===== src/rtl/riscv_pkg.sv =====
// rtl/riscv_pkg.sv - shared RV32 opcodes, branch funct3 codes, NOP and immediate extractors
package riscv_pkg;

  localparam logic [6:0] OP_JAL    = 7'b1101111;
  localparam logic [6:0] OP_JALR   = 7'b1100111;
  localparam logic [6:0] OP_BRANCH = 7'b1100011;

  localparam logic [31:0] NOP_INST = 32'h0000_0013;

  typedef enum logic [2:0] {
    F3_BEQ  = 3'b000,
    F3_BNE  = 3'b001,
    F3_RSV2 = 3'b010,
    F3_RSV3 = 3'b011,
    F3_BLT  = 3'b100,
    F3_BGE  = 3'b101,
    F3_BLTU = 3'b110,
    F3_BGEU = 3'b111
  } br_f3_e;

  // B-type immediate, 13 bits with bit0 = 0, sign-extended
  function automatic logic [31:0] imm_b(input logic [31:0] inst);
    return {{19{inst[31]}}, inst[31], inst[7], inst[30:25], inst[11:8], 1'b0};
  endfunction

  // J-type immediate, 21 bits with bit0 = 0, sign-extended
  function automatic logic [31:0] imm_j(input logic [31:0] inst);
    return {{11{inst[31]}}, inst[31], inst[19:12], inst[20], inst[30:21], 1'b0};
  endfunction

  // I-type immediate, 12 bits, sign-extended
  function automatic logic [31:0] imm_i(input logic [31:0] inst);
    return {{20{inst[31]}}, inst[31:20]};
  endfunction

endpackage


===== src/rtl/branch_cmp.sv =====
// rtl/branch_cmp.sv - combinational branch condition evaluator for the BRANCH funct3 codes
module branch_cmp
  import riscv_pkg::*;
(
  input  logic [31:0] rs1_i,
  input  logic [31:0] rs2_i,
  input  logic [2:0]  funct3_i,
  output logic        taken_o,
  output logic        illegal_o
);

  // Evaluate the condition selected by funct3; reserved codes never take
  always_comb begin
    taken_o   = 1'b0;
    illegal_o = 1'b0;
    case (funct3_i)
      F3_BEQ:  taken_o = (rs1_i == rs2_i);
      F3_BNE:  taken_o = (rs1_i != rs2_i);
      F3_BLT:  taken_o = ($signed(rs1_i) <  $signed(rs2_i));
      F3_BGE:  taken_o = ($signed(rs1_i) >= $signed(rs2_i));
      F3_BLTU: taken_o = (rs1_i <  rs2_i);
      F3_BGEU: taken_o = (rs1_i >= rs2_i);
      default: illegal_o = 1'b1;
    endcase
  end

endmodule


===== src/rtl/branch_resolve.sv =====
// rtl/branch_resolve.sv - X-stage JAL/JALR/BRANCH resolver and fetch redirect source; option BRANCH_MISALIGN_TRAP_EN
module branch_resolve
  import riscv_pkg::*;
#(
  parameter int          CNT_W    = 16,
  parameter logic [31:0] RESET_PC = 32'h0000_0000
) (
  input  logic             clk,
  input  logic             reset_n,
  input  logic             inst_v_i,
  input  logic [31:0]      pc_i,
  input  logic [31:0]      inst_i,
  input  logic [31:0]      rs1_x,
  input  logic [31:0]      rs2_x,
  output logic             inst_v_x,
  output logic             pc_v_x,
  output logic [31:0]      pc_x,
  output logic             link_v_x,
  output logic [31:0]      link_x,
  output logic             illegal_x,
`ifdef BRANCH_MISALIGN_TRAP_EN
  output logic             trap_v_x,
  output logic [31:0]      trap_tval_x,
`endif
  output logic [CNT_W-1:0] taken_cnt
);

  logic             inst_v_q, inst_v_d;
  logic [31:0]      pc_q, pc_d;
  logic [31:0]      inst_q, inst_d;
  logic [CNT_W-1:0] taken_cnt_q, taken_cnt_d;

  logic [6:0]  opcode;
  logic [2:0]  funct3;
  logic        br_taken, br_illegal;
  logic        is_jal, is_jalr, is_br;
  logic        want_redirect, kill;
  logic [31:0] target;

  assign opcode = inst_q[6:0];
  assign funct3 = inst_q[14:12];

  branch_cmp u_cmp (
    .rs1_i     (rs1_x),
    .rs2_i     (rs2_x),
    .funct3_i  (funct3),
    .taken_o   (br_taken),
    .illegal_o (br_illegal)
  );

  // Decode the X instruction, pick the target and form redirect/link/illegal
  always_comb begin
    is_jal        = (opcode == OP_JAL);
    is_jalr       = (opcode == OP_JALR) && (funct3 == 3'b000);
    is_br         = (opcode == OP_BRANCH);
    target        = 32'h0;
    if (is_jal) begin
      target = pc_q + imm_j(inst_q);
    end else if (is_jalr) begin
      target = (rs1_x + imm_i(inst_q)) & 32'hFFFF_FFFE;
    end else if (is_br) begin
      target = pc_q + imm_b(inst_q);
    end
    want_redirect = inst_v_q & (is_jal | is_jalr | (is_br & br_taken));
    // Any would-be redirect, trapped or not, kills the instruction behind it
    kill          = want_redirect;
`ifdef BRANCH_MISALIGN_TRAP_EN
    trap_v_x      = want_redirect & target[1];
    trap_tval_x   = trap_v_x ? target : 32'h0;
    pc_v_x        = want_redirect & ~target[1];
    link_v_x      = inst_v_q & (is_jal | is_jalr) & ~trap_v_x;
`else
    pc_v_x        = want_redirect;
    link_v_x      = inst_v_q & (is_jal | is_jalr);
`endif
    pc_x          = pc_v_x ? target : 32'h0;
    // Link is only meaningful for a live instruction; keep it quiet otherwise
    link_x        = inst_v_q ? (pc_q + 32'd4) : 32'h0;
    illegal_x     = inst_v_q & is_br & br_illegal;
    inst_v_x      = inst_v_q;
    taken_cnt     = taken_cnt_q;
  end

  // Next-state for the I->X pipeline register and the saturating redirect counter
  always_comb begin
    inst_v_d    = inst_v_i & ~kill;
    pc_d        = pc_i;
    inst_d      = inst_i;
    taken_cnt_d = taken_cnt_q;
    if (pc_v_x && (taken_cnt_q != {CNT_W{1'b1}})) begin
      taken_cnt_d = taken_cnt_q + CNT_W'(1);
    end
  end

  // X-stage state with asynchronous reset to a valid-less NOP at RESET_PC
  always_ff @(posedge clk or negedge reset_n) begin
    if (!reset_n) begin
      inst_v_q    <= 1'b0;
      pc_q        <= RESET_PC;
      inst_q      <= NOP_INST;
      taken_cnt_q <= '0;
    end else begin
      inst_v_q    <= inst_v_d;
      pc_q        <= pc_d;
      inst_q      <= inst_d;
      taken_cnt_q <= taken_cnt_d;
    end
  end

endmodule


===== config.mk =====
export PLATFORM = asap7
export DESIGN_NAME = branch_resolve
export DESIGN_NICKNAME = d
export VERILOG_FILES = /design/src/rtl/riscv_pkg.sv /design/src/rtl/branch_cmp.sv /design/src/rtl/branch_resolve.sv
export SDC_FILE = /design/constraint.sdc
export NUM_CORES = 1
export LEC_CHECK = 0
export BUFFER_PORTS_ARGS = -buffer_cell BUFx4_ASAP7_75t_R
export CORE_MARGIN = 1.2
export CORE_UTILIZATION = 30
export CORNER = TC
export DETAILED_ROUTE_END_ITERATION = 8
export PLACE_DENSITY = 0.52
export SYNTH_ARGS = -nofsm -noshare
export SYNTH_HDL_FRONTEND = slang
export SYNTH_SLANG_ARGS = --single-unit

===== constraint.sdc =====
# times in ps, capacitances in fF
create_clock -name clk -period 900 [get_ports clk]
set_input_delay 180 -clock clk [delete_from_list [all_inputs] [get_ports clk]]
set_output_delay 180 -clock clk [all_outputs]
set_load 3 [all_outputs]

==> results of run 1 <==
==> registers in the layout, summed over array words and instances, names as in the netlist <==
| name | count |
|---|---|
| inst_q | 32 |
| taken_cnt | 16 |
| inst_v_x | 1 |
| pc_q | 32 |
==> cell type report <==
cell class	instances	area (µm²)
fillers	2614	335
flip-flops and latches	81	30.7
multi-input cells	987	117
clock inverters	5	0.962
well taps	168	4.90
tie cells	81	3.54
clock buffers	11	1.95
inverters	114	4.99
repair buffers	229	23.4
==> through the flow <==
stage | util (%) | worst slack (ps) | instances
finish | 35.9 | 60.3 | 1676
floorplan | - | 136 | 1357
global route | 35.9 | 36.3 | 1676
CTS | 35.9 | 50.4 | 1676
detailed placement | 35.3 | 62.4 | 1660
global placement | 35.3 | 62.1 | 1660
==> how the worst max path moves through the flow <==
| stage | end | start | slack [ps] | depth (start not counted) |
|---|---|---|---|---|
| after floorplan | pc_x[23] | rs1_x[7] | 136 | 12 |
| after global placement | pc_x[28] | rs1_x[14] | 62 | 11 |
| after detailed placement | pc_x[28] | rs1_x[14] | 62 | 11 |
| after CTS | link_x[31] | pc_q[3] | 50 | 12 |
| after global routing | link_x[31] | pc_q[3] | 36 | 12 |
| final | link_x[31] | pc_q[3] | 60 | 12 |
==> per-layer routing <==
metal | up-vias | routed length, µm
M6 | 6 | 0
M5 | 6 | 225
M2 | 7026 | 1920
M7 | - | 0
M1 | 4847 | -
M4 | 145 | 341
M3 | 654 | 1990
==> synthesized netlist by cell type (all sizes together), types with 9 or more instances <==
| cell | number | area [µm²] |
|---|---|---|
| OA21 | 98 | 10.0 |
| NOR2 | 31 | 2.77 |
| OR4 | 25 | 2.55 |
| XNOR2 | 145 | 23.3 |
| OR3 | 44 | 3.85 |
| OA211 | 24 | 2.80 |
| BUF | 94 | 6.94 |
| AND2 | 85 | 7.44 |
| AND3 | 60 | 5.25 |
| OAI22 | 9 | 1.31 |
| AND4 | 43 | 4.39 |
| MAJ | 33 | 4.33 |
| INV | 114 | 4.99 |
| AO222 | 16 | 2.80 |
| NAND2 | 62 | 5.42 |
| DFFASRHQN | 81 | 30.7 |
| OA31 | 12 | 2.62 |
| AO32 | 9 | 1.05 |
| OR2 | 36 | 3.15 |
| OR5 | 11 | 1.28 |
| OAI21 | 27 | 3.15 |
| XOR2 | 64 | 10.3 |
| AO221 | 19 | 2.77 |
| AO21 | 72 | 6.30 |
==> worst max-delay path: cells and delay by family (launching register included) <==
family                 cells  cell delay (ps)
buffers and inverters      2               64
AND/OR/NAND/NOR            9              447
XOR/XNOR                   1               29
flip-flops                 1               56
==> power groups by stage <==
stage                     registers (µW)  logic (µW)  clock network [µW]
after floorplan                     98.2         157                   0
after global placement               105         191                   0
after detailed placement             105         191                   0
after CTS                            103         192                93.1
after global routing                 103         200                97.1
final                                103         191                91.1
==> cells by family after synthesis <==
logic type | synth area share (%)
AOI/OAI and AO/OA | 25.2
xor gates and xnor gates | 21.0
adders and majority gates | 3.10
buffers and inverters | 7.48
DFF | 19.3
other | 0.0274
and+or+nand+nor | 23.9
==> layout by cell type, fill, tap and decap left out, types with 10 or more instances in the layout <==
cell	synthesis	layout
OR2x2	36	36
OR5x1	11	11
AND3x1	60	60
AO222x2	16	16
AND4x1	43	43
AO221x1	19	19
BUFx8	0	10
AO21x1	72	72
INVx1	114	114
XNOR2x2	144	144
OA31x2	12	12
DFFASRHQNx1	81	81
OR3x1	44	44
XOR2x2	64	64
NAND2x1	62	62
AND2x2	85	85
TIEHIx1	1	81
BUFx3	1	12
OA21x2	98	98
OR4x1	25	25
OAI21x1	27	27
OA211x2	24	24
MAJx2	33	33
BUFx4	0	214
NOR2x1	30	30
==> summary.md, run 1 <==
| Metric | Value |
|---|---|
| Status | `finished clean` |
| Worst min-delay path category | `reg2reg` |
| Setup violations, final | `0` |
| CP Data Arrival Time | `660 ps` |
| Post-CTS Setup Bufs | `0` |
| Synth cell types | `43` |
| Reg-to-Reg Start | `inst_q[4]` |
| CTS tree | `built` |
| Final min period | `~840 ps` |
| H-Tree Depth | `3` |
| GPL Wtd Cong | `0.574` |
| GRT Total Usage | `8.12%` |
| Fmax | `1.19 GHz` |
| Hold Crit Start | `taken_cnt[15]` |
| LEAKAGE | `0.151 µW` |
| Number of inserted diodes | `0` |
| Switching Share | `37.1%` |
| 1st-iter DRT viols | `roughly 340` |
| Worst-case reg-to-reg path depth | `9` |
| P&R area growth vs syn | `17.4%` |
| Residual DRC | `0` |
| FF+latch count, synth | `81` |
| GRT Max-Usage Layer | `M2` |
| Worst Skew | `~4.4 ps` |
| Slowest stage delay, CP | `78 ps` |
| RSZ-0062 raised after global routing | `no` |
| Sequential area share after synthesis | `19.3%` |
| CTS sink count | `81` |
| Std-Cell Rows | `84` |
| Total of max-cap violations | `0` |
| Total Power | `385 µW` |
| Placed cell areas | `roughly 180 µm²` |
| Setup_tns | `0 ps` |
| Req. time, crit path | `720 ps` |
| Total Wirelength | `4480 µm` |
| Die width | `25.5 µm` |
| Max Fanout on Critical Path | `16` |
| CTS max path bufs | `2` |
| Initial core utilization | `30.6%` |
| Part of the cycle the worst path needs | `93.3%` |
| Syn avg cell area | `around 0.12 µm²` |
| Hold endpoint | `taken_cnt[15]` |
| Reg2reg end | `taken_cnt[13]` |
| Register-to-register setup slack | `385 ps` |
| Core area | `522 µm²` |
| Yosys warnings | `1` |
| First drt pass iteration count | `4` |
| Cell area power density | `~2100 mW/mm²` |
| Int Power | `242 µW` |
| Clock share of power | `a little under a quarter` |
| Share of cells above drive strength 1 | `51.4%` |
| Hold buffer count at cts | `0` |
| Final hold vios | `0` |
| Critical Path End Type | `output pin` |
| Largest net degree at the start of global routing | `82` |
| Worst skew pair latency | `about 59 ps` |
| Vias per cell | `7.57` |
| Hold WS | `59.2 ps` |
| Grt M4 use | `2.58%` |
| Routed WL per cell | `2.67 µm` |
| Die area | `around 650 µm²` |
| DP HPWL | `~3700 µm` |
| M3 track demand over resource | `14.8%` |
| M2 usage | `19.7%` |
| Routed Antenna Nets | `0` |
| Slew Limit Fails | `0` |
| Top cell by count, worst path | `OR3x1` |
| Final #Nets | `1637` |
| Post-synth ARST share | `100%` |
| First-pass GRT wire length | `between 6000 and 7000 µm` |
| Gates resized, CTS repair | `0` |
| Seq pwr share | `a little over a quarter` |
| Cells on Worst Hold Path | `1` |
| Worst slew pin tran | `284 ps` |
| Design area | `~190 µm²` |
| CP cell instances | `BUFx3 -> OR5x1 -> OR3x1 -> OR5x1 -> OR4x1 -> OR3x1 -> OR3x1 -> OR3x1 -> OR4x1 -> XNOR2x1 -> NOR2x2 -> BUFx4` |
| Worst path slowest cell | `OR5x1` |
| Worst vdd ir | `0.811 mV` |
| CTS Buf Count | `9` |
| Worst slew margin | `11.1%` |
| Clock root buffer | `BUFx8` |
| Clock transition at the registers of the reported paths | `20 ps` |
| GRT overflow | `0` |
| Crit Path Class | `reg2out` |
| NetSw | `143 µW` |
| Top FF cell, synth | `DFFASRHQNx1` |
| Synthesized area | `159 µm²` |
| # IOs | `215` |
| Vias in the first global route | `11600` |
| Logic pwr share | `about 50%` |
| PortBufs | `approximately 210` |
| Die Ht | `25.5 µm` |
| Total number of vias | `12700` |
| Cells after Synth | `1277` |
| Crit start category | `flop` |
(Power assumes the default switching activity.)
==> run 2: changes to the inputs <==
- CAP_MARGIN: unset -> 25
- CORE_MARGIN: 1.2 -> unset
==> summary.md, run 2 (same netlist as run 1, synthesis figures left out) <==
| Metric | Value |
|---|---|
| Status | `finished clean (unchanged)` |
| Non-filler cells, final | `1678 (was 1676)` |
| Final min period | `839 ps (was 840 ps)` |
| Clock transition at the registers of the reported paths | `17 ps (was 20 ps)` |
| Total Wirelength | `4370 µm (was 4480 µm)` |
| CP cell instances | `BUFx4 -> XNOR2x2 -> AND4x1 -> AND4x1 -> AND4x1 -> XNOR2x2 -> AO221x1 -> OA31x2 -> OR4x1 -> OA211x2 -> BUFx4 (was BUFx3 -> OR5x1 -> OR3x1 -> OR5x1 -> OR4x1 -> OR3x1 -> OR3x1 -> OR3x1 -> OR4x1 -> XNOR2x1 -> NOR2x2 -> BUFx4)` |
| M3 track demand over resource | `15.4% (was 14.8%)` |
| Vias in the first global route | `11500 (was 11600)` |
| First drt pass iteration count | `4 (unchanged)` |
| Hold buffer count at cts | `0 (unchanged)` |
| Multi-input gate area | `117 µm² (unchanged)` |
| H-Tree Depth | `3 (unchanged)` |
| Total number of vias | `12600 (was 12700)` |
| DP HPWL | `3600 µm (was 3660 µm)` |
| Crit path max-delay family | `simple AND/OR/NAND/NOR gates (unchanged)` |
| Gates resized, CTS repair | `0 (unchanged)` |
| Part of the cycle the worst path needs | `93.3% (about the same)` |
| CTS sink count | `81 (unchanged)` |
| Routed Antenna Nets | `0 (unchanged)` |
| CP Data Arrival Time | `659 ps (was 660 ps)` |
| Placed Instances | `1663 (was 1660)` |
| Worst path slowest cell | `OR4x1 (was OR5x1)` |
| Crit start category | `input pin (was flop)` |
| Largest net degree at the start of global routing | `82 (unchanged)` |
| Core area | `528 µm² (was 522 µm²)` |
| Max Fanout on Critical Path | `21 (was 16)` |
| Critical Path End Type | `output pin (unchanged)` |
| Initial core utilization | `30.2% (was 30.6%)` |
| Share of cells above drive strength 1 | `51.4% (unchanged)` |
| CTS max path bufs | `2 (unchanged)` |
| Final #Nets | `1638 (was 1637)` |
| 1st-iter DRT viols | `263 (was 344)` |
| Crit Path Class | `in2out (was reg2out)` |
| LEAKAGE | `0.150 µW (was 0.151 µW)` |
| Setup violations, final | `0 (unchanged)` |
| Routed WL per cell | `2.61 µm (was 2.67 µm)` |
| Worst slew pin tran | `280 ps (was 284 ps)` |
| Residual DRC | `0 (unchanged)` |
| M2 usage | `19.8% (was 19.7%)` |
| Final hold vios | `0 (unchanged)` |
| CTS Buf Count | `9 (unchanged)` |
| Most common cell after layout, fill and taps aside | `BUFx4 (unchanged)` |
| P&R area growth vs syn | `16.9% (was 17.4%)` |
| Vias per cell | `7.50 (was 7.57)` |
| Req. time, crit path | `720 ps (about the same)` |
| Worst slew margin | `12.6% (was 11.1%)` |
| Grt M4 use | `2.73% (was 2.58%)` |
| GRT overflow | `0 (unchanged)` |
| Slew Limit Fails | `0 (unchanged)` |
| Slowest stage delay, CP | `87 ps (was 78 ps)` |
| Storage cell area | `30.7 µm² (unchanged)` |
| Fillers | `2619 (was 2614)` |
| Top cell by count, worst path | `AND4x1 (was OR3x1)` |
| GRT Total Usage | `8.23% (was 8.12%)` |
| Total of max-cap violations | `0 (unchanged)` |
| # IOs | `215 (unchanged)` |
| Worst Skew | `4.51 ps (was 4.38 ps)` |
| Most frequent cells in the layout | `BUFx4 (214), XNOR2x2 (144), INVx1 (114) (unchanged)` |
| Number of inserted diodes | `0 (unchanged)` |
| Die width | `25.1 µm (was 25.5 µm)` |
| Worst skew pair latency | `58 ps (was 59 ps)` |
| GRT Max-Usage Layer | `M2 (unchanged)` |
| Hold WS | `60.4 ps (was 59.2 ps)` |
| Fmax | `1.19 GHz (about the same)` |
| Final core occ | `35.3% (was 35.9%)` |
| CTS tree | `built (unchanged)` |
| RSZ-0062 raised after global routing | `no (unchanged)` |
| Worst vdd ir | `0.820 mV (was 0.811 mV)` |
| Std-Cell Rows | `85 (was 84)` |
| Setup_tns | `0 ps (unchanged)` |
| Clock root buffer | `BUFx8 (unchanged)` |
| Post-CTS Setup Bufs | `0 (unchanged)` |
| Die Ht | `25.1 µm (was 25.5 µm)` |
| First-pass GRT wire length | `6420 µm (was 6590 µm)` |
| Cell area power density | `1990 mW/mm² (was 2060 mW/mm²)` |
| Die area | `628 µm² (was 648 µm²)` |
| Worst min-delay path category | `reg2reg (unchanged)` |
| GPL Wtd Cong | `0.573 (was 0.574)` |
| Buf/Inv on CP | `2 (unchanged)` |
| PortBufs | `214 (unchanged)` |
## run 2: cell types whose count changed in the layout (fill, tap and decap cells not counted)
cell / delta
INVx3: +3
BUFx3: +2
BUFx6f: -1
BUFx8: -1
BUFx10: -1
CKINVDCx5p33: -1
INVx4: +1
INVx5: -2
CKINVDCx6p67: -1
BUFx2: +1
## run 2: metrics by stage
step                      setup WS (ps)  instance area, µm²  power, µW
final                              60.7                 186        372
after global placement             61.3                 184        296
after CTS                          54.2                 186        375
after global routing               35.6                 186        387
after floorplan                     136                 163        255
after detailed placement           59.6                 184        296
## run 2: area by class of cell
class,instances,area share [%]
repair buffers,230,12.6
clock buffers,10,0.884
clock inverters,5,0.211
inverters,114,2.68
well taps,170,2.66
multi-input cells,987,62.6
flip-flops and latches,81,16.5
tie cells,81,1.90
## run 2: power by group
| group | leakage, µW | switching [µW] | internal (µW) |
|---|---|---|---|
| Combinational | 0.133 | 86.3 | 104 |
| Clock | 0.00265 | 40.7 | 37.4 |
| Sequential | 0.0150 | 11.3 | 91.7 |
## run 2: path summary, 6_finish.rpt
path                                     from       endpoint  slack (ps)  cells after the start
worst max-delay path                rs1_x[14]       pc_x[28]          61                     11
worst max register to register      inst_q[4]  taken_cnt[13]         371                     11
worst min-delay path            taken_cnt[15]  taken_cnt[15]          60                      1
max in group asynchronous             reset_n      inst_q[1]         631                      1
min in group asynchronous             reset_n        pc_q[2]         140                      1
worst min register to register  taken_cnt[15]  taken_cnt[15]          60                      1
## run 2: routing by layer
layer,vias up,routed length (µm)
M2,7012,1860
M1,4848,-
M7,-,0
M4,141,358
M5,0,191
M6,0,0
M3,586,1970
## run 2: worst register-to-register path: cells and delay by family, from the launching register on
kind / cells / stage delay [ps]
simple gates: 5 / 261
buf+inv: 4 / 132
flops: 1 / 55
compound gates: 1 / 39
xor+xnor: 1 / 25
